## src/rtl/vga_if_timing_pkg.sv

```systemverilog
// Shared 1024x768@60 timing constants and sync bundle type for the VGA path.
package vga_if_timing_pkg;

  localparam int unsigned CNT_W = 11;

  localparam int unsigned H_ACTIVE = 1024;
  localparam int unsigned H_FP     = 24;
  localparam int unsigned H_SYNC   = 136;
  localparam int unsigned H_BP     = 160;
  localparam int unsigned H_TOTAL  = H_ACTIVE + H_FP + H_SYNC + H_BP;

  localparam int unsigned V_ACTIVE = 768;
  localparam int unsigned V_FP     = 3;
  localparam int unsigned V_SYNC   = 6;
  localparam int unsigned V_BP     = 29;
  localparam int unsigned V_TOTAL  = V_ACTIVE + V_FP + V_SYNC + V_BP;

  // Bit order matches the 3-bit delay line: {en, vs, hs}.
  typedef struct packed {
    logic en;
    logic vs;
    logic hs;
  } sync_t;

endpackage

```

## src/rtl/vga_if_timing_sync_dly.sv

```systemverilog
// Fixed-depth delay line for the {en, vs, hs} timing bundle.
module vga_if_timing_sync_dly #(
  parameter int unsigned p_DEPTH   = 3,
  parameter logic [2:0]  p_RST_VAL = '0
) (
  input  logic       VGA_CLK,
  input  logic       RST_N,
  input  logic [2:0] i_d,
  output logic [2:0] o_q,
  output logic       o_tap_en
);

  logic [2:0] r_stg [p_DEPTH];

  // Shift register; every stage resets to the inactive bundle value.
  always_ff @(posedge VGA_CLK or negedge RST_N) begin
    if (!RST_N) begin
      for (int unsigned i = 0; i < p_DEPTH; i++) r_stg[i] <= p_RST_VAL;
    end else begin
      r_stg[0] <= i_d;
      for (int unsigned i = 1; i < p_DEPTH; i++) r_stg[i] <= r_stg[i-1];
    end
  end

  assign o_q      = r_stg[p_DEPTH-1];
  // Enable one stage early: gates the pixel register so data lands with o_q.
  assign o_tap_en = r_stg[p_DEPTH-2][2];

endmodule

```

## src/rtl/vga_if_timing.sv

```systemverilog
// Free-running VGA timing generator with pipelined pixel request/return alignment.
module vga_if_timing
  import vga_if_timing_pkg::*;
#(
  parameter int unsigned p_H_ACTIVE = H_ACTIVE,
  parameter int unsigned p_H_FP     = H_FP,
  parameter int unsigned p_H_SYNC   = H_SYNC,
  parameter int unsigned p_H_BP     = H_BP,
  parameter int unsigned p_V_ACTIVE = V_ACTIVE,
  parameter int unsigned p_V_FP     = V_FP,
  parameter int unsigned p_V_SYNC   = V_SYNC,
  parameter int unsigned p_V_BP     = V_BP,
  parameter int unsigned p_SYNC_POL = 0,
  parameter int unsigned p_PIPE_DLY = 2
) (
  input  logic        VGA_CLK,
  input  logic        RST_N,
  input  logic [23:0] VGA_BUF_RGB,
  output logic        VGA_IF_RGBEN,
  output logic        VGA_HS,
  output logic        VGA_VS,
  output logic        VGA_BLANK_N,
  output logic [7:0]  VGA_R,
  output logic [7:0]  VGA_G,
  output logic [7:0]  VGA_B
);

  localparam int unsigned LP_H_TOT = p_H_ACTIVE + p_H_FP + p_H_SYNC + p_H_BP;
  localparam int unsigned LP_V_TOT = p_V_ACTIVE + p_V_FP + p_V_SYNC + p_V_BP;

  localparam logic [CNT_W-1:0] LP_H_LAST = CNT_W'(LP_H_TOT - 1);
  localparam logic [CNT_W-1:0] LP_V_LAST = CNT_W'(LP_V_TOT - 1);
  localparam logic [CNT_W-1:0] LP_H_ACT  = CNT_W'(p_H_ACTIVE);
  localparam logic [CNT_W-1:0] LP_V_ACT  = CNT_W'(p_V_ACTIVE);
  localparam logic [CNT_W-1:0] LP_HS_BEG = CNT_W'(p_H_ACTIVE + p_H_FP);
  localparam logic [CNT_W-1:0] LP_HS_END = CNT_W'(p_H_ACTIVE + p_H_FP + p_H_SYNC - 1);
  localparam logic [CNT_W-1:0] LP_VS_BEG = CNT_W'(p_V_ACTIVE + p_V_FP);
  localparam logic [CNT_W-1:0] LP_VS_END = CNT_W'(p_V_ACTIVE + p_V_FP + p_V_SYNC - 1);
  localparam logic             LP_POL    = 1'(p_SYNC_POL);
  localparam sync_t            LP_IDLE   = '{en: 1'b0, vs: ~LP_POL, hs: ~LP_POL};

  logic [CNT_W-1:0] r_h_cnt;
  logic [CNT_W-1:0] r_v_cnt;
  logic [CNT_W-1:0] w_h_nxt;
  logic [CNT_W-1:0] w_v_nxt;
  logic             w_h_wrap;
  sync_t            w_raw_nxt;
  sync_t            r_raw;
  sync_t            w_dly;
  logic             w_tap_en;
  logic [23:0]      r_rgb;

  // Next counter position; raw timing is decoded from it so the registered
  // enable/syncs line up with the counter value of the same cycle.
  always_comb begin
    w_h_wrap = (r_h_cnt == LP_H_LAST);
    w_h_nxt  = w_h_wrap ? '0 : r_h_cnt + CNT_W'(1);
    w_v_nxt  = r_v_cnt;
    if (w_h_wrap) w_v_nxt = (r_v_cnt == LP_V_LAST) ? '0 : r_v_cnt + CNT_W'(1);
    w_raw_nxt.en = (w_h_nxt < LP_H_ACT) && (w_v_nxt < LP_V_ACT);
    w_raw_nxt.hs = ((w_h_nxt >= LP_HS_BEG) && (w_h_nxt <= LP_HS_END)) ~^ LP_POL;
    w_raw_nxt.vs = ((w_v_nxt >= LP_VS_BEG) && (w_v_nxt <= LP_VS_END)) ~^ LP_POL;
  end

  // Counters reset to the last position so the first edge lands on (0,0).
  always_ff @(posedge VGA_CLK or negedge RST_N) begin
    if (!RST_N) begin
      r_h_cnt <= LP_H_LAST;
      r_v_cnt <= LP_V_LAST;
      r_raw   <= LP_IDLE;
    end else begin
      r_h_cnt <= w_h_nxt;
      r_v_cnt <= w_v_nxt;
      r_raw   <= w_raw_nxt;
    end
  end

  vga_if_timing_sync_dly #(
    .p_DEPTH   (p_PIPE_DLY + 1),
    .p_RST_VAL (LP_IDLE)
  ) u_sync_dly (
    .VGA_CLK  (VGA_CLK),
    .RST_N    (RST_N),
    .i_d      (r_raw),
    .o_q      (w_dly),
    .o_tap_en (w_tap_en)
  );

  // Capture returned pixel only for requested positions; blanking is exact zero.
  always_ff @(posedge VGA_CLK or negedge RST_N) begin
    if (!RST_N)        r_rgb <= '0;
    else if (w_tap_en) r_rgb <= VGA_BUF_RGB;
    else               r_rgb <= '0;
  end

  assign VGA_IF_RGBEN = r_raw.en;
  assign VGA_HS       = w_dly.hs;
  assign VGA_VS       = w_dly.vs;
  assign VGA_BLANK_N  = w_dly.en;
  assign VGA_R        = r_rgb[23:16];
  assign VGA_G        = r_rgb[15:8];
  assign VGA_B        = r_rgb[7:0];

endmodule

```

## config.mk

```make
export PLATFORM = ihp-sg13g2
export DESIGN_NAME = vga_if_timing
export DESIGN_NICKNAME = d
export VERILOG_FILES = /design/src/rtl/vga_if_timing_pkg.sv /design/src/rtl/vga_if_timing_sync_dly.sv /design/src/rtl/vga_if_timing.sv
export SDC_FILE = /design/constraint.sdc
export NUM_CORES = 1
export LEC_CHECK = 0
export BUFFER_PORTS_ARGS = -buffer_cell sg13g2_buf_2
export CAP_MARGIN = 20
export CORE_MARGIN = 17
export CORE_UTILIZATION = 49
export CTS_BUF_LIST = sg13g2_buf_4
export DETAILED_ROUTE_END_ITERATION = 16
export PLACE_DENSITY = 0.75
export SLEW_MARGIN = 20
export SYNTH_ARGS = -nofsm -noshare
export SYNTH_HDL_FRONTEND = slang
export SYNTH_SLANG_ARGS = --single-unit
```

## constraint.sdc

```tcl
create_clock -name VGA_CLK -period 1.36 [get_ports VGA_CLK]
set_clock_uncertainty 0.05 [all_clocks]
set_input_delay 0.408 -clock VGA_CLK [delete_from_list [all_inputs] [get_ports VGA_CLK]]
set_output_delay 0.408 -clock VGA_CLK [all_outputs]
set_load 0.02 [all_outputs]
```

## ihp-sg13g2_excerpts/config.mk

```make
# From ihp-sg13g2/config.mk (excerpt)
# The design's config.mk overrides what is set with ?=.
export DONT_USE_CELLS += \
sg13g2_lgcp_1 \
sg13g2_sighold \
sg13g2_slgcp_1 \
sg13g2_dfrbp_2
export IO_PLACER_V ?= Metal2
export IO_PLACER_H ?= Metal3
export MIN_ROUTING_LAYER    ?= Metal2
export MAX_ROUTING_LAYER    ?= Metal5
```

## ihp-sg13g2_excerpts/tech.lef

```lef
# From ihp-sg13g2/lef/sg13g2_tech.lef (excerpt)
LAYER Metal1
  TYPE ROUTING ;
  DIRECTION HORIZONTAL ;
  PITCH 0.42 ;
  WIDTH 0.16 ;
END Metal1
LAYER Metal2
  TYPE ROUTING ;
  DIRECTION VERTICAL ;
  PITCH 0.48 ;
  WIDTH 0.20 ;
END Metal2
LAYER Metal3
  TYPE ROUTING ;
  DIRECTION HORIZONTAL ;
  PITCH 0.42 ;
  WIDTH 0.20 ;
END Metal3
LAYER Metal4
  TYPE ROUTING ;
  DIRECTION VERTICAL ;
  PITCH 0.48 ;
  WIDTH 0.20 ;
END Metal4
LAYER Metal5
  TYPE ROUTING ;
  DIRECTION HORIZONTAL ;
  PITCH 0.42 ;
  WIDTH 0.20 ;
END Metal5
# From ihp-sg13g2/lef/sg13g2_stdcell.lef (excerpt)
SITE CoreSite
  CLASS CORE ;
  SIZE 0.48 BY 3.78 ;
END CoreSite
```

## ihp-sg13g2_excerpts/setRC.tcl

```tcl
# From ihp-sg13g2/setRC.tcl (excerpt)
# kohm/um and pF/um, for estimates until the routed wires are extracted.
set_layer_rc -layer Metal2 -resistance 2.53519E-03 -capacitance 1.69121E-04
set_layer_rc -layer Metal3 -resistance 1.54329E-03 -capacitance 1.82832E-04
set_layer_rc -layer Metal4 -resistance 6.31424E-04 -capacitance 1.66454E-04
set_layer_rc -layer Metal5 -resistance 6.84051E-04 -capacitance 8.57431E-05
set_wire_rc -signal -resistance 2.07259E-03 -capacitance 1.73072E-04
set_wire_rc -clock -resistance 2.48603E-03 -capacitance 1.44812E-04
```

## ihp-sg13g2_excerpts/cells.lib

```liberty
/* Excerpt of the cell library that the flow read, with its values unchanged. Cells: for some kinds
   of gate, the type with the most instances after synthesis (run 1). It also covers part of the
   worst setup path after synthesis (run 1). Some of that path's arcs have their delay table, with
   only the index points near the path's slews and loads. Of an arc's conditions, only those that
   set its delay on the path are kept. Other cells, attributes and tables are omitted. */
/* ihp-sg13g2/lib/sg13g2_stdcell_typ_1p20V_25C.lib */
library (sg13g2_stdcell_typ_1p20V_25C) {
  delay_model : table_lookup;
  capacitive_load_unit (1,pf);
  leakage_power_unit : "1pW";
  time_unit : "1ns";
  voltage_unit : "1V";
  input_threshold_pct_fall : 50;
  input_threshold_pct_rise : 50;
  nom_temperature : 25;
  nom_voltage : 1.2;
  output_threshold_pct_fall : 50;
  output_threshold_pct_rise : 50;
  slew_lower_threshold_pct_fall : 20;
  slew_lower_threshold_pct_rise : 20;
  slew_upper_threshold_pct_fall : 80;
  slew_upper_threshold_pct_rise : 80;
  operating_conditions (sg13g2_stdcell_typ_1p20V_25C) {
    process : 1;
    temperature : 25;
    voltage : 1.2;
  }
  lu_table_template (TIMING_DELAY_7x7ds1) {
    variable_1 : input_net_transition;
    variable_2 : total_output_net_capacitance;
  }
  cell (sg13g2_and2_1) {
    area : 9.072;
    cell_leakage_power : 137.61;
    pin (X) {
      direction : "output";
      function : "(A*B)";
    }
    pin (A) {
      direction : "input";
      capacitance : 0.00254256;
    }
    pin (B) {
      direction : "input";
      capacitance : 0.00253612;
    }
  }
  cell (sg13g2_dfrbpq_1) {
    area : 48.9888;
    cell_leakage_power : 510.516;
    pin (Q) {
      direction : "output";
      function : "IQ";
      timing () {
        related_pin : "CLK";
        timing_sense : non_unate;
        timing_type : rising_edge;
        cell_fall (TIMING_DELAY_7x7ds1) {
          index_1 ("0.0186, 0.0966");
          index_2 ("0.001, 0.0234, 0.039");
          values ( \
            "0.154285, 0.209118, 0.243731", \
            "0.191894, 0.246853, 0.281603" \
          );
        }
      }
    }
    pin (CLK) {
      direction : "input";
      capacitance : 0.00276968;
    }
    pin (D) {
      direction : "input";
      capacitance : 0.00141962;
    }
    pin (RESET_B) {
      direction : "input";
      capacitance : 0.00508666;
    }
    ff (IQ,IQN) {
      clear : "RESET_B'";
      clocked_on : "CLK";
      next_state : "D";
    }
  }
  cell (sg13g2_mux2_1) {
    area : 18.144;
    pin (X) {
      direction : "output";
      function : "(!S*A0)+(S*A1)";
      timing () {
        related_pin : "S";
        timing_sense : positive_unate;
        timing_type : combinational;
        when : "(!A0 * A1)";
        cell_fall (TIMING_DELAY_7x7ds1) {
          index_1 ("0.0966, 0.174, 0.3294");
          index_2 ("0.001, 0.0234, 0.039");
          values ( \
            "0.13872, 0.20482, 0.241274", \
            "0.160688, 0.228133, 0.264794", \
            "0.194421, 0.265247, 0.302119" \
          );
        }
      }
    }
    pin (A0) {
      direction : "input";
      capacitance : 0.00278055;
    }
    pin (A1) {
      direction : "input";
      capacitance : 0.00288461;
    }
    pin (S) {
      direction : "input";
      capacitance : 0.00505031;
    }
  }
  cell (sg13g2_nand4_1) {
    area : 10.8864;
    pin (Y) {
      direction : "output";
      function : "!(A*B*C*D)";
      timing () {
        related_pin : "D";
        timing_sense : negative_unate;
        timing_type : combinational;
        cell_fall (TIMING_DELAY_7x7ds1) {
          index_1 ("0.174, 0.3294, 0.6408");
          index_2 ("0.001, 0.0234, 0.039");
          values ( \
            "0.1265, 0.313436, 0.436884", \
            "0.15249, 0.354015, 0.480567", \
            "0.187634, 0.422377, 0.557601" \
          );
        }
      }
    }
    pin (A) {
      direction : "input";
      capacitance : 0.00287103;
    }
    pin (B) {
      direction : "input";
      capacitance : 0.00301034;
    }
    pin (C) {
      direction : "input";
      capacitance : 0.00302907;
    }
    pin (D) {
      direction : "input";
      capacitance : 0.00299934;
    }
  }
  cell (sg13g2_nor2_1) {
    area : 7.2576;
    cell_leakage_power : 82.9235;
    pin (Y) {
      direction : "output";
      function : "!(A+B)";
    }
    pin (A) {
      direction : "input";
      capacitance : 0.00304068;
    }
    pin (B) {
      direction : "input";
      capacitance : 0.00291906;
    }
  }
  cell (sg13g2_nor3_2) {
    area : 16.3296;
    pin (Y) {
      direction : "output";
      function : "!(A+B+C)";
      timing () {
        related_pin : "C";
        timing_sense : negative_unate;
        timing_type : combinational;
        cell_rise (TIMING_DELAY_7x7ds1) {
          index_1 ("0.0186, 0.0966");
          index_2 ("0.001, 0.0468");
          values ( \
            "0.0462979, 0.253526", \
            "0.0695274, 0.282839" \
          );
        }
      }
    }
    pin (A) {
      direction : "input";
      capacitance : 0.00575969;
    }
    pin (B) {
      direction : "input";
      capacitance : 0.0057518;
    }
    pin (C) {
      direction : "input";
      capacitance : 0.00557185;
    }
  }
  cell (sg13g2_o21ai_1) {
    area : 9.072;
    pin (Y) {
      direction : "output";
      function : "!((A1+A2)*B1)";
      timing () {
        related_pin : "B1";
        timing_sense : negative_unate;
        timing_type : combinational;
        when : "(!A1 * A2)";
        cell_rise (TIMING_DELAY_7x7ds1) {
          index_1 ("0.0186, 0.0966");
          index_2 ("0.001, 0.0234");
          values ( \
            "0.0262113, 0.103863", \
            "0.049992, 0.147256" \
          );
        }
      }
    }
    pin (A1) {
      direction : "input";
      capacitance : 0.00337155;
    }
    pin (A2) {
      direction : "input";
      capacitance : 0.0033406;
    }
    pin (B1) {
      direction : "input";
      capacitance : 0.00320963;
    }
  }
  cell (sg13g2_or4_2) {
    area : 16.3296;
    pin (X) {
      direction : "output";
      function : "(A+B+C+D)";
      timing () {
        related_pin : "A";
        timing_sense : positive_unate;
        timing_type : combinational;
        cell_fall (TIMING_DELAY_7x7ds1) {
          index_1 ("0.0186, 0.0966");
          index_2 ("0.001, 0.0468");
          values ( \
            "0.231704, 0.337034", \
            "0.257882, 0.363022" \
          );
        }
      }
    }
    pin (A) {
      direction : "input";
      capacitance : 0.00256792;
    }
    pin (B) {
      direction : "input";
      capacitance : 0.00249513;
    }
    pin (C) {
      direction : "input";
      capacitance : 0.0024635;
    }
    pin (D) {
      direction : "input";
      capacitance : 0.00237806;
    }
  }
}
```

# --- After elaboration in Yosys (flattened, before gate mapping) ---
# Index checks and enable logic that the tools add are counted.
word_totals:
  regBits: 58
  inputBits: 26
  output_inout_bits: 28
  wordCells: 28
classes:
  addsub: 2
  n_lt_le_gt_ge: 6
  eq_ne: 2
  mux: 4
  n_bitwise: 2
  reduce_logical: 3
ops:
  columns: ["cell", "count"]
  rows:
  - ["11-bit two-way mux", 3]
  - ["24-bit two-way mux", 1]
  - ["11-bit by 1-bit adder with 11-bit output (second input constant)", 2]
  - ["11-bit by 10-bit equality test with 1-bit output (second input constant)", 1]
  - ["11-bit equality test (second input constant)", 1]
  - ["11-bit by 10-bit greater-or-equal comparator with 1-bit output (second input constant)", 1]
  - ["11-bit greater-or-equal comparator (second input constant)", 1]
  - ["11-bit by 10-bit <= comparator with 1-bit output (second input constant)", 1]
  - ["11-bit <= comparator (second input constant)", 1]
  - ["11-bit by 10-bit less-than comparator with 1-bit output (second input constant)", 1]
  - ["11-bit less-than comparator (second input constant)", 1]
  - ["1-bit logical AND", 3]
  - ["1-bit NOT", 2]

# --- Longest topological paths before layout ---
# Gate-level depths: netlist (run 1).
depth:
  depth_word: 6
  depth_mapped: 7

# --- Cells and area by module ---
# A second synthesis (run 1) with hierarchy kept.
unflattened:
  hier_cells: 207
  area_unflattened_um2: 4345.4
modules_own_cells:
  columns: ["module", "instances", "cells_each", "area_each_um2", "seq_area_each_um2"]
  rows:
  - ["vga_if_timing", 1, 191, 3853.7, 2400.5]
  - ["vga_if_timing_sync_dly", 1, 16, 491.7, 440.9]

# --- Least setup slack after synthesis (run 1) ---
# Ideal clock, no wire load.
synth_path:
  path_type: "reg2reg"
  startpoint: "register r_h_cnt[0]"
  endpoint: "register r_raw, in the netlist VGA_IF_RGBEN"
  setup_time_ps: 118
  t_arrival_ps: 1114
  required_ps: 1192
  slack_ps: 78
  path_stages_with_launch: 7
  path_buffers: 0
  synth_period_minus_slack_ps: 1282
  cell_sequence: "dfrbpq_1 > or4_2 > nor3_2 > nand4_1 > mux2_1 > o21ai_1 > and3_1"
synth_lines:
  columns: ["element", "line_no", "rtl"]
  rows:
  - ["start: declaration", "vga_if_timing.sv:42", "logic [CNT_W-1:0] r_h_cnt;"]
  - ["start signal: assignment", "vga_if_timing.sv:72", "r_h_cnt <= w_h_nxt;"]
  - ["end signal: assignment", "vga_if_timing.sv:74", "r_raw <= w_raw_nxt;"]
  - ["end: declaration", "vga_if_timing.sv:48", "sync_t r_raw;"]

# --- The excerpt's cells in the synthesized netlist (run 1) ---
synth_cell_usage:
  columns: ["cell", "count", "area_um2"]
  rows:
  - ["dfrbpq_1", 58, 2841.4]
  - ["and2_1", 28, 254.0]
  - ["nor2_1", 12, 87.1]
  - ["o21ai_1", 11, 99.8]
  - ["nand4_1", 3, 32.7]
  - ["mux2_1", 1, 18.1]
  - ["nor3_2", 1, 16.3]
  - ["or4_2", 1, 16.3]
  - ["other types (20)", 82, 812.8]
  - ["total", 197, 4178.5]

# --- Cell delays on the worst setup path before layout (run 1) ---
# Ideal clock, no wire load.
synth_launch:
  path_type: "reg2reg"
  launch_clk_at_ns: 0.0000
synth_arcs:
  columns: ["cell", "pins", "edge_in_out", "in_slew_ns", "fanout", "load_pF", "cell_delay_ns"]
  rows:
  - ["dfrbpq_1", "CLK -> Q", "rise -> fall", 0.0000, 6, 0.0201, 0.1920]
  - ["or4_2", "A -> X", "fall -> fall", 0.0692, 3, 0.0136, 0.2777]
  - ["nor3_2", "C -> Y", "fall -> rise", 0.0700, 8, 0.0255, 0.1744]
  - ["nand4_1", "D -> Y", "rise -> fall", 0.1961, 1, 0.0050, 0.1640]
  - ["mux2_1", "S -> X", "fall -> fall", 0.1050, 1, 0.0031, 0.1474]
  - ["o21ai_1", "B1 -> Y", "fall -> rise", 0.0360, 2, 0.0039, 0.0423]
  - ["and3_1", "A -> X", "rise -> rise", 0.0799, 1, 0.0014, 0.1163]
synth_capture:
  t_arrival_ns: 1.1141
  required_ns: 1.1919
  slack_ns: 0.0779

==> results of run 1 <==
-- repair_timing --
item | CTS | global route
endpoints found under the setup margin | 2 | 9
pin swaps | 2 | 7
setup buffers | 1 | 12
resized for setup | 0 | 7
-- routing by layer --
| layer | GRT usage | vias up | share of wire |
|---|---|---|---|
| Metal1 | - | 928 | - |
| Metal2 | 0.160 | 729 | 0.56 |
| Metal3 | 0.0946 | 27 | 0.43 |
| Metal4 | 0 | 0 | 0.019 |
| Metal5 | 0 | - | 0 |
-- cells in the final DEF (no fill, tap or decap), types with 9 or more instances in the layout --
master	instances
and2_1	28
buf_1	33
buf_2	57
buf_4	17
dfrbpq_1	54
inv_1	18
nand2_1	9
nor2_1	11
o21ai_1	11
-- stage by stage --
step	instances	hold WS, ps	total power [uW]	worst slack, ps	area, um2
6_report	308	141	3240	-15.2	5240
5_1_grt	308	148	3360	-66.9	5240
4_1_cts	296	145	3260	3.51	5130
3_5_place_dp	272	135	2400	-27.0	4840
3_3_place_gp	272	135	2390	47.3	4840
2_1_floorplan	197	134	2310	77.9	4180
-- worst min path at each step --
stage                                    from                   to  slack, ps  cells after the start
after global routing      u_sync_dly.r_stg[3]    u_sync_dly.o_q[0]        150                      0
after detailed placement  u_sync_dly.r_stg[3]    u_sync_dly.o_q[0]        140                      0
after CTS                 u_sync_dly.r_stg[4]    u_sync_dly.o_q[1]        140                      0
final                     u_sync_dly.r_stg[3]    u_sync_dly.o_q[0]        140                      0
after global placement    u_sync_dly.r_stg[7]  u_sync_dly.r_stg[4]        140                      0
after floorplan           u_sync_dly.r_stg[3]    u_sync_dly.o_q[0]        130                      0
-- critical path, delay by kind of cell, from the launching register on --
family / cells / cell delay, ps
simple gates: 4 / 650
flops: 1 / 200
buf+inv: 2 / 210
compound gates: 2 / 160
-- state kept, by name, summed over array words and instances (netlist names) --
signal / cells
r_rgb: 24
r_h_cnt: 11
r_v_cnt: 11
u_sync_dly.r_stg: 5
u_sync_dly.o_q: 3
r_raw: 2
VGA_IF_RGBEN: 1
u_sync_dly.o_tap_en: 1
-- cell families (layout without fill, tap and decap cells) --
| logic type | count (synthesis) | count (layout) | synth area share |
|---|---|---|---|
| muxes | 2 | 2 | 0.00912 |
| xor gates and xnor gates | 11 | 11 | 0.0382 |
| and+or+nand+nor | 90 | 90 | 0.202 |
| buffers and inverters | 15 | 126 | 0.0213 |
| AOI/OAI and AO/OA | 21 | 21 | 0.0491 |
| DFF | 58 | 58 | 0.680 |
-- area by class of cell --
class / count / share of cell area
Inverter: 12 / 0.0125
Sequential cell: 58 / 0.544
Multi-Input combinational cell: 124 / 0.241
Timing Repair Buffer: 91 / 0.149
Clock inverter: 6 / 0.00624
Clock buffer: 17 / 0.0471
-- power by group through the flow --
stage	Sequential [uW]	Clock (uW)	Combinational (uW)
2_1_floorplan	2300	0	14.0
3_3_place_gp	2280	0	115
3_5_place_dp	2280	0	117
4_1_cts	2260	890	118
5_1_grt	2260	976	125
6_report	2260	865	115
-- cell usage after synthesis, drive strengths merged, types with 4 or more instances --
cell type	n	share of area
a21oi	6	0.013
and2	28	0.061
nor4	6	0.021
inv	12	0.016
nand2b	4	0.0087
nand3	8	0.017
or2	5	0.011
nor2	12	0.021
nor3	9	0.021
nand2	9	0.016
xnor2	6	0.021
o21ai	11	0.024
dfrbpq	58	0.68
xor2	5	0.017
==> reports/results.ini, run 1 <==
[pwr]
power_density_nw_per_um2=618
leakage_uw=0.205
power_frac_seq=0.697
p_comb_frac=0.035
switching_share=0.143
intPower_uw=2770
clockPowerShare=0.267
p_switching_uw=464
vdd_drop_max_uv=5140

[layout]
seq_area_um2=2850
fill_cells=381
final_nets=330
multi_input_area_um2=1260
area_growth_pct=25.3
finish.utilization=0.657
diodes=0
drive_gt1_frac=0.282

[cts]
clk_pin_slew_ps=40
holdBufCountCts=0
clk-insertion-delay-late_ps=270
cts_buffers=17
htreeDepth=4
cts_root_buf=buf_4
cts_tree=done
clock-sinks=58
cts_buffer_depth=2

[grt]
grt_use_total=0.0617
grt_max_degree=17
grt_overflow=0
grt_pass1_vias=1654
antenna_found_initial=0
grt_pass1_wl_um=10600

[critical_path]
crit_arrival_ps=1480
cp.required_ps=1460
r2r-end=VGA_IF_RGBEN
endpoint=VGA_IF_RGBEN
path_cells=or4_2 > nor3_2 > buf_1 > buf_1 > and2_1 > a21oi_1 > o21ai_1 > and3_1
ff2ff_setup_slack_ps=-20
worstSetupPathType=reg -> reg
end_kind=flop
cp-startpoint=r_h_cnt[0]
crit_fanout=5
r2r-start=r_h_cnt[0]
slowest_stage=or4_2
rr_worst_depth=8
worstSetupStartpointType=flop
max_stage_delay_ps=260
crit_top_cell=buf_1

[die]
ioPinCount=54
start_util=0.524
core_area_um2=7970
die_w_um=126
fp.dieH_um=126
taps=0
dieArea_um2=16000
std_cell_rows=23

[min_path]
min_path_type=reg -> reg

[logic_synthesis]
synthFlopType=dfrbpq_1
ys_types=28
postSynthCellCount=197
ys_seq_elements=58
netlist_area_um2=4180
synth_area_per_cell_um2=21.2
seq_area_frac_synth=0.680
yosysWarnings=1
synth_fp_nets=223

[sta]
final_hold_viol_count=0
clock.fmax_mhz=727
tns_ps=-23.1
finalSetupViolCount=2
relSlewSlack=0.910
worstMarginPinSlew_ps=226
grt_setup_unrepaired=yes
final-max-slew-violation-count=0
setup_ws_ps=-15.2
timing.final.crit_share=1.01
drv_fanout=1
final.min_clock_period_ps=1380

[route]
drt_iter0_markers=108
metal4_length_um=133
drc=0
routed_wl_um=6910
avgRoutedWirePerCell_um=22.4
final_antenna_net_count=0
via_count=1684
route.metal3.wl_um=2940
vias_per_cell=5.47
metal2Wirelength_um=3840
dr.pass1.iters=4

[run_status]
violations=fanout limit, setup timing
outcome=finished, violations left

[place]
place_congestion=0.436
dp_hpwl_um=4930
port_buffers=53

[job]
maxCapViolCount=0

(Power assumes the default switching activity.)
==> run 2: changes to the inputs <==
PLACE_DENSITY = default   (was 0.75)
PLACE_DENSITY_LB_ADDON = 0.2   (was default)
==> run 2 against run 1 <==
Effect of this change: the run still ends with fanout limit, setup timing unresolved; core utilization grew 0.61 points; design area up 0.94%; first-iteration DRC count shrank 46%; register-to-register slack got worse by 20 ps; sequential power hardly changed; clock power shrank 2.4%; global-route usage decreased by 0.051 points; non-clock buffer count up 2; combinational power about the same; die area did not move; critical path depth unchanged; worst hold slack better by 0.57 ps; critical endpoint is now r_raw[0]; largest power group unchanged; highest routed layer is now Metal5.
==> reports/results.ini, run 2 (synthesis gave the netlist of run 1 again) <==
[layout]
final_nets=332  ; +0.61%
fill_cells=364  ; -4.5%
layout_commonest_cell=buf_2
largest_reg_flops=24  ; unchanged
final_cell_mix=58 x buf_2, 54 x dfrbpq_1, 33 x buf_1
post_layout_nonfiller_instances=310  ; +0.65%
regMostFlops=r_rgb
reg_top3=r_rgb: 24 flops, r_h_cnt: 11 flops, r_v_cnt: 11 flops
drive_gt1_frac=0.306  ; +0.0240
diodes=0  ; unchanged
area_growth_pct=26.5
finish.utilization=0.663  ; +0.00615

[grt]
metal3_usage=0.110  ; +0.0151
grt_pass1_wl_um=10500  ; -0.47%
grt-busiest-layer=Metal2
antenna_found_initial=0  ; unchanged
grt_use_total=0.0612  ; -0.000515
use_metal2=0.138  ; -0.0223
grt_pass1_vias=1751  ; +5.9%
metal4_usage=0  ; unchanged
grt_overflow=0  ; unchanged
grt_max_degree=17  ; unchanged

[cts]
clock-sinks=58  ; unchanged
holdBufCountCts=0  ; unchanged
cts_root_buf=buf_4
cts_buffers=17  ; unchanged
htreeDepth=4  ; unchanged
cts_buffer_depth=2  ; unchanged
cts_tree=done
clk-insertion-delay-late_ps=270  ; about the same
clk_pin_slew_ps=40  ; about the same

[critical_path]
rr_worst_depth=8  ; unchanged
r2r-end=r_raw[0]
worstSetupPathType=reg -> reg
ff2ff_setup_slack_ps=-40  ; -20 ps
end_kind=flop
cp.required_ps=1460  ; about the same
crit_arrival_ps=1500  ; +20 ps
crit_fanout=6  ; +1
worstSetupStartpointType=flop
r2r-start=r_h_cnt[2]

[min_path]
hold_end=u_sync_dly.o_q[0]
min_path_type=reg -> reg
hold_depth=0  ; unchanged
hp-start=u_sync_dly.r_stg[3]

[die]
die_w_um=126  ; unchanged
std_cell_rows=23  ; unchanged
core_area_um2=7970  ; unchanged
start_util=0.524  ; unchanged
ioPinCount=54  ; unchanged
dieArea_um2=16000  ; unchanged
fp.dieH_um=126  ; unchanged
taps=0  ; unchanged

[place]
port_buffers=53  ; unchanged
place_ws_ps=18.4  ; +45.5 ps
dp.cells=276  ; +1.5%
place_congestion=0.452  ; +3.7%
dp_hpwl_um=5190  ; +5.3%

[route]
route.metal3.wl_um=3280  ; +12%
routed_wl_um=6870  ; -0.71%
vias_per_cell=5.41  ; -1.1%
dr.pass1.iters=4  ; unchanged
metal2Wirelength_um=3480  ; -9.3%
final_antenna_net_count=0  ; unchanged
metal4_length_um=68  ; -49%
drt_iter0_markers=58  ; -46%
drc=0  ; unchanged
via_count=1676  ; -0.48%
avgRoutedWirePerCell_um=22.1  ; -1.3%

[sta]
final.min_clock_period_ps=1400  ; +22.1 ps
clock.fmax_mhz=716  ; -1.6%
drv_fanout=1  ; unchanged
worstMarginPinSlew_ps=224  ; -1.20 ps
finalSetupViolCount=3  ; +1
timing.final.crit_share=1.03  ; +0.0162
final_hold_viol_count=0  ; unchanged
setup_ws_ps=-37.3  ; -22.1 ps
final-max-slew-violation-count=0  ; unchanged
relSlewSlack=0.910  ; about the same
grt_setup_unrepaired=yes

[pwr]
leakage_uw=0.206  ; +0.81%
power_density_nw_per_um2=609  ; -1.5%
design_power_total_uw=3220  ; -0.57%
vdd_drop_max_uv=4450  ; -13%

[job]
maxCapViolCount=0  ; unchanged

[run_status]
outcome=finished, violations left
violations=fanout limit, setup timing

==> run 2: changes by cell type in the layout (fill, tap and decap cells not counted) <==
cell,before,now
buf_2,57,58
buf_4,17,18
nand2_1,9,8
nand2_2,0,1
nor2_1,11,8
nor2_2,1,4
nor2b_1,1,0
nor2b_2,0,1
nor3_1,8,7
nor3_2,1,2
==> run 2: what timing repair did <==
action	in CTS	in global routing
endpoints found under the setup margin	0	8
resized for setup	0	15
setup buffers	0	11
==> run 2: how the worst max path moves through the flow <==
| stage | startpoint | to | slack [ps] |
|---|---|---|---|
| after global placement | r_h_cnt[0] | VGA_IF_RGBEN | 80 |
| after detailed placement | r_h_cnt[0] | VGA_IF_RGBEN | 20 |
| after global routing | r_h_cnt[2] | r_h_cnt[9] | -120 |
| after floorplan | r_h_cnt[0] | VGA_IF_RGBEN | 80 |
| after CTS | r_h_cnt[0] | VGA_IF_RGBEN | 5 |
| final | r_h_cnt[2] | r_raw[0] | -40 |
==> run 2: critical path, cell delays in order, from the launching register on <==
cell and delay (ps):
dfrbpq_2 200, or4_2 270, nor3_2 200, buf_1 120, buf_2 70, nand2b_1 70
nor2b_2 120, and3_1 140, nor3_2 30
==> run 2: through the flow <==
| stage | hold WS, ps | cell area [um2] | TNS [ps] |
|---|---|---|---|
| after floorplan | 134 | 4180 | 0 |
| after global placement | 134 | 4870 | 0 |
| after detailed placement | 134 | 4870 | 0 |
| after global routing | 145 | 5290 | -468 |
| final | 142 | 5290 | -56.1 |
| after CTS | 143 | 5150 | 0 |
==> run 2: routing by layer <==
metal   up-vias  share of wire
Metal1      933              -
Metal2      727           0.51
Metal3       13           0.48
Metal4        3         0.0099
Metal5        -         0.0044
==> run 2: report_power, final <==
part	switching [uW]	total [uW]	internal, uW
sequential	4.96	2260	2250
combinational	60.9	116	55.6
clock	379	844	465
total	445	3220	2770
==> run 2: cell type report <==
class,count,area (um2),share of cell area
clock buffer,17,247,0.0467
clock inverter,6,32.7,0.00618
inverter,12,65.3,0.0124
multi-input combinational,124,1290,0.244
sequential,58,2850,0.539
timing repair buffer,93,804,0.152
==> run 3: changes to the inputs <==
CORE_MARGIN = default   (was 17)
clock period = 1.2 ns   (was 1.36 ns; I/O delays follow)
==> run 3 against run 2 <==
Effect of this change: the run still ends with fanout limit, setup timing unresolved; critical path depth fell by 1; clock-buffer cell count unchanged; sequential share of layout area is 2.3 points lower; fmax grew 4.8%; global-route usage increased by 0.38 points; cell count rose by 9.0%; core utilization barely moved; power grew 16%; sequential power increased by 13%; non-clock buffer count up 19; largest cell class unchanged.
==> reports/results.ini, run 3 (synthesis gave the netlist of run 1 again) <==
[sta]
setup_ws_ps=-133  ; -95.9 ps
timing.final.crit_share=1.11  ; +0.0835
final-max-slew-violation-count=0  ; unchanged
drv_fanout=1  ; unchanged
grt_setup_unrepaired=yes
final.min_clock_period_ps=1330  ; -64.1 ps
tns_ps=-534  ; -478 ps
relSlewSlack=0.910  ; about the same
finalSetupViolCount=8  ; +5
worstMarginPinSlew_ps=225  ; +0.711 ps
final_hold_viol_count=0  ; unchanged
clock.fmax_mhz=750  ; +4.8%
holdWs_ps=145  ; +3.26 ps

[place]
place_ws_ps=-138  ; -157 ps
dp_hpwl_um=5270  ; +1.4%
placed_area_um2=5030  ; +3.2%
place_congestion=0.442  ; -2.2%
port_buffers=53  ; unchanged
dp.cells=296  ; +7.2%

[die]
taps=0  ; unchanged
start_util=0.502  ; -0.0218
fp.dieH_um=127  ; +0.79%
ioPinCount=54  ; unchanged
core_area_um2=8320  ; +4.3%
die_w_um=127  ; +0.79%
std_cell_rows=24  ; +4.3%
dieArea_um2=16200  ; +1.6%

[grt]
metal3_usage=0.0974  ; -0.0123
use_metal2=0.171  ; +0.0337
grt_overflow=0  ; unchanged
grt_use_total=0.0650  ; +0.00378
antenna_found_initial=0  ; unchanged
grt_max_degree=17  ; unchanged
grt_pass1_vias=1849  ; +5.6%
grt-busiest-layer=Metal2
grt_pass1_wl_um=11300  ; +6.9%
metal4_usage=0  ; unchanged

[critical_path]
cpLargestDelayFamily=simple AND/OR/NAND/NOR gates
r2r-end=r_raw[0]
path_cells=or4_2 > nor3_2 > buf_1 > mux2_2 > nor2b_2 > and3_1 > nor3_2
cp.required_ps=1320  ; -140 ps
crit_top_cell=nor3_2
worstSetupStartpointType=flop
end_kind=flop
rr_worst_depth=7  ; -1
crit_fanout=6  ; unchanged
ff2ff_setup_slack_ps=-130  ; -100 ps
worstSetupPathType=reg -> reg
max_stage_delay_ps=250  ; -20 ps
r2r-start=r_h_cnt[3]
crit_arrival_ps=1450  ; -50 ps
cp.buffers_inverters=1  ; -1
slowest_stage=or4_2

[layout]
reg_top3=r_rgb: 24 flops, r_h_cnt: 11 flops, r_v_cnt: 11 flops
final_cell_mix=67 x buf_2, 54 x dfrbpq_1, 43 x buf_1
post_layout_nonfiller_instances=338  ; +9.0%
diodes=0  ; unchanged
layout_commonest_cell=buf_2
largest_reg_flops=24  ; unchanged
area_growth_pct=32.0
final_nets=351  ; +5.7%
design_area_um2=5520  ; +4.4%
drive_gt1_frac=0.317  ; +0.0101
regMostFlops=r_rgb

[run_status]
outcome=finished, violations left
violations=fanout limit, setup timing

[cts]
holdBufCountCts=0  ; unchanged
htreeDepth=4  ; unchanged
cts_root_buf=buf_4
clock-sinks=58  ; unchanged
cts_buffers=17  ; unchanged
cts_buffer_depth=2  ; unchanged
clk_pin_slew_ps=40  ; about the same
clk-insertion-delay-late_ps=280  ; about the same
cts_tree=done

[route]
dr.pass1.iters=4  ; unchanged
drc=0  ; unchanged
drt_iter0_markers=62  ; +6.9%
routed_wl_um=7220  ; +5.1%
vias_per_cell=5.28  ; -2.4%
final_antenna_net_count=0  ; unchanged
avgRoutedWirePerCell_um=21.3  ; -3.6%
via_count=1784  ; +6.4%

[pwr]
leakage_uw=0.208  ; +0.76%
vdd_drop_max_uv=5630  ; +27%
power_density_nw_per_um2=675  ; +11%

[min_path]
min_path_type=reg -> reg
hold_end=u_sync_dly.o_q[0]
hold_depth=0  ; unchanged
hp-start=u_sync_dly.r_stg[3]

[job]
maxCapViolCount=0  ; unchanged

[run 3: worst reg2reg max path, stage by stage (launching register included)]
cell      delay (ps)
dfrbpq_2         200
or4_2            250
nor3_2           180
buf_1            130
mux2_2           190
nor2b_2           60
and3_1           140
nor3_2            30
[run 3: power by group]
| part | internal (uW) | switching (uW) |
|---|---|---|
| clock | 551 | 485 |
| sequential | 2550 | 5.69 |
| combinational | 63.3 | 70.3 |
[run 3: area by class of cell]
class,count,area (um2)
multi-input cells,124,1310
clock inverters,15,81.6
inverters,12,65.3
flip-flops and latches,58,2850
fillers,409,2800
clock buffers,17,247
repair buffers,112,967
[run 3: worst max-delay path by stage]
stage | start | endpoint | slack [ps] | depth (start not counted)
detailed placement | r_h_cnt[1] | VGA_IF_RGBEN | -140 | 6
floorplan | r_h_cnt[0] | r_raw[1] | -70 | 7
global placement | r_h_cnt[1] | r_raw[0] | -70 | 6
global route | r_h_cnt[3] | r_raw[0] | -180 | 7
finish | r_h_cnt[3] | r_raw[0] | -130 | 7
CTS | r_h_cnt[3] | VGA_IF_RGBEN | -80 | 6
[run 3: metal layers]
metal   wire [um]  share of wire  vias to the layer above
Metal5          0              0                        -
Metal2       4210           0.58                      785
Metal4         85          0.012                        0
Metal1          -              -                      981
Metal3       2920           0.40                       18
[run 3: repair_timing]
item                                    in CTS  in global routing
resized for setup                            2                 19
endpoints found under the setup margin       8                 15
setup buffers                                6                  4
endpoints found under the hold margin        0                  0
pin swaps                                    4                 15
[run 3: stage by stage]
| step | utilization | total power (uW) |
|---|---|---|
| floorplan | - | 2620 |
| detailed placement | 0.604 | 2720 |
| finish | 0.663 | 3730 |
| global route | 0.663 | 3850 |
| global placement | 0.604 | 2710 |
| CTS | 0.651 | 3760 |
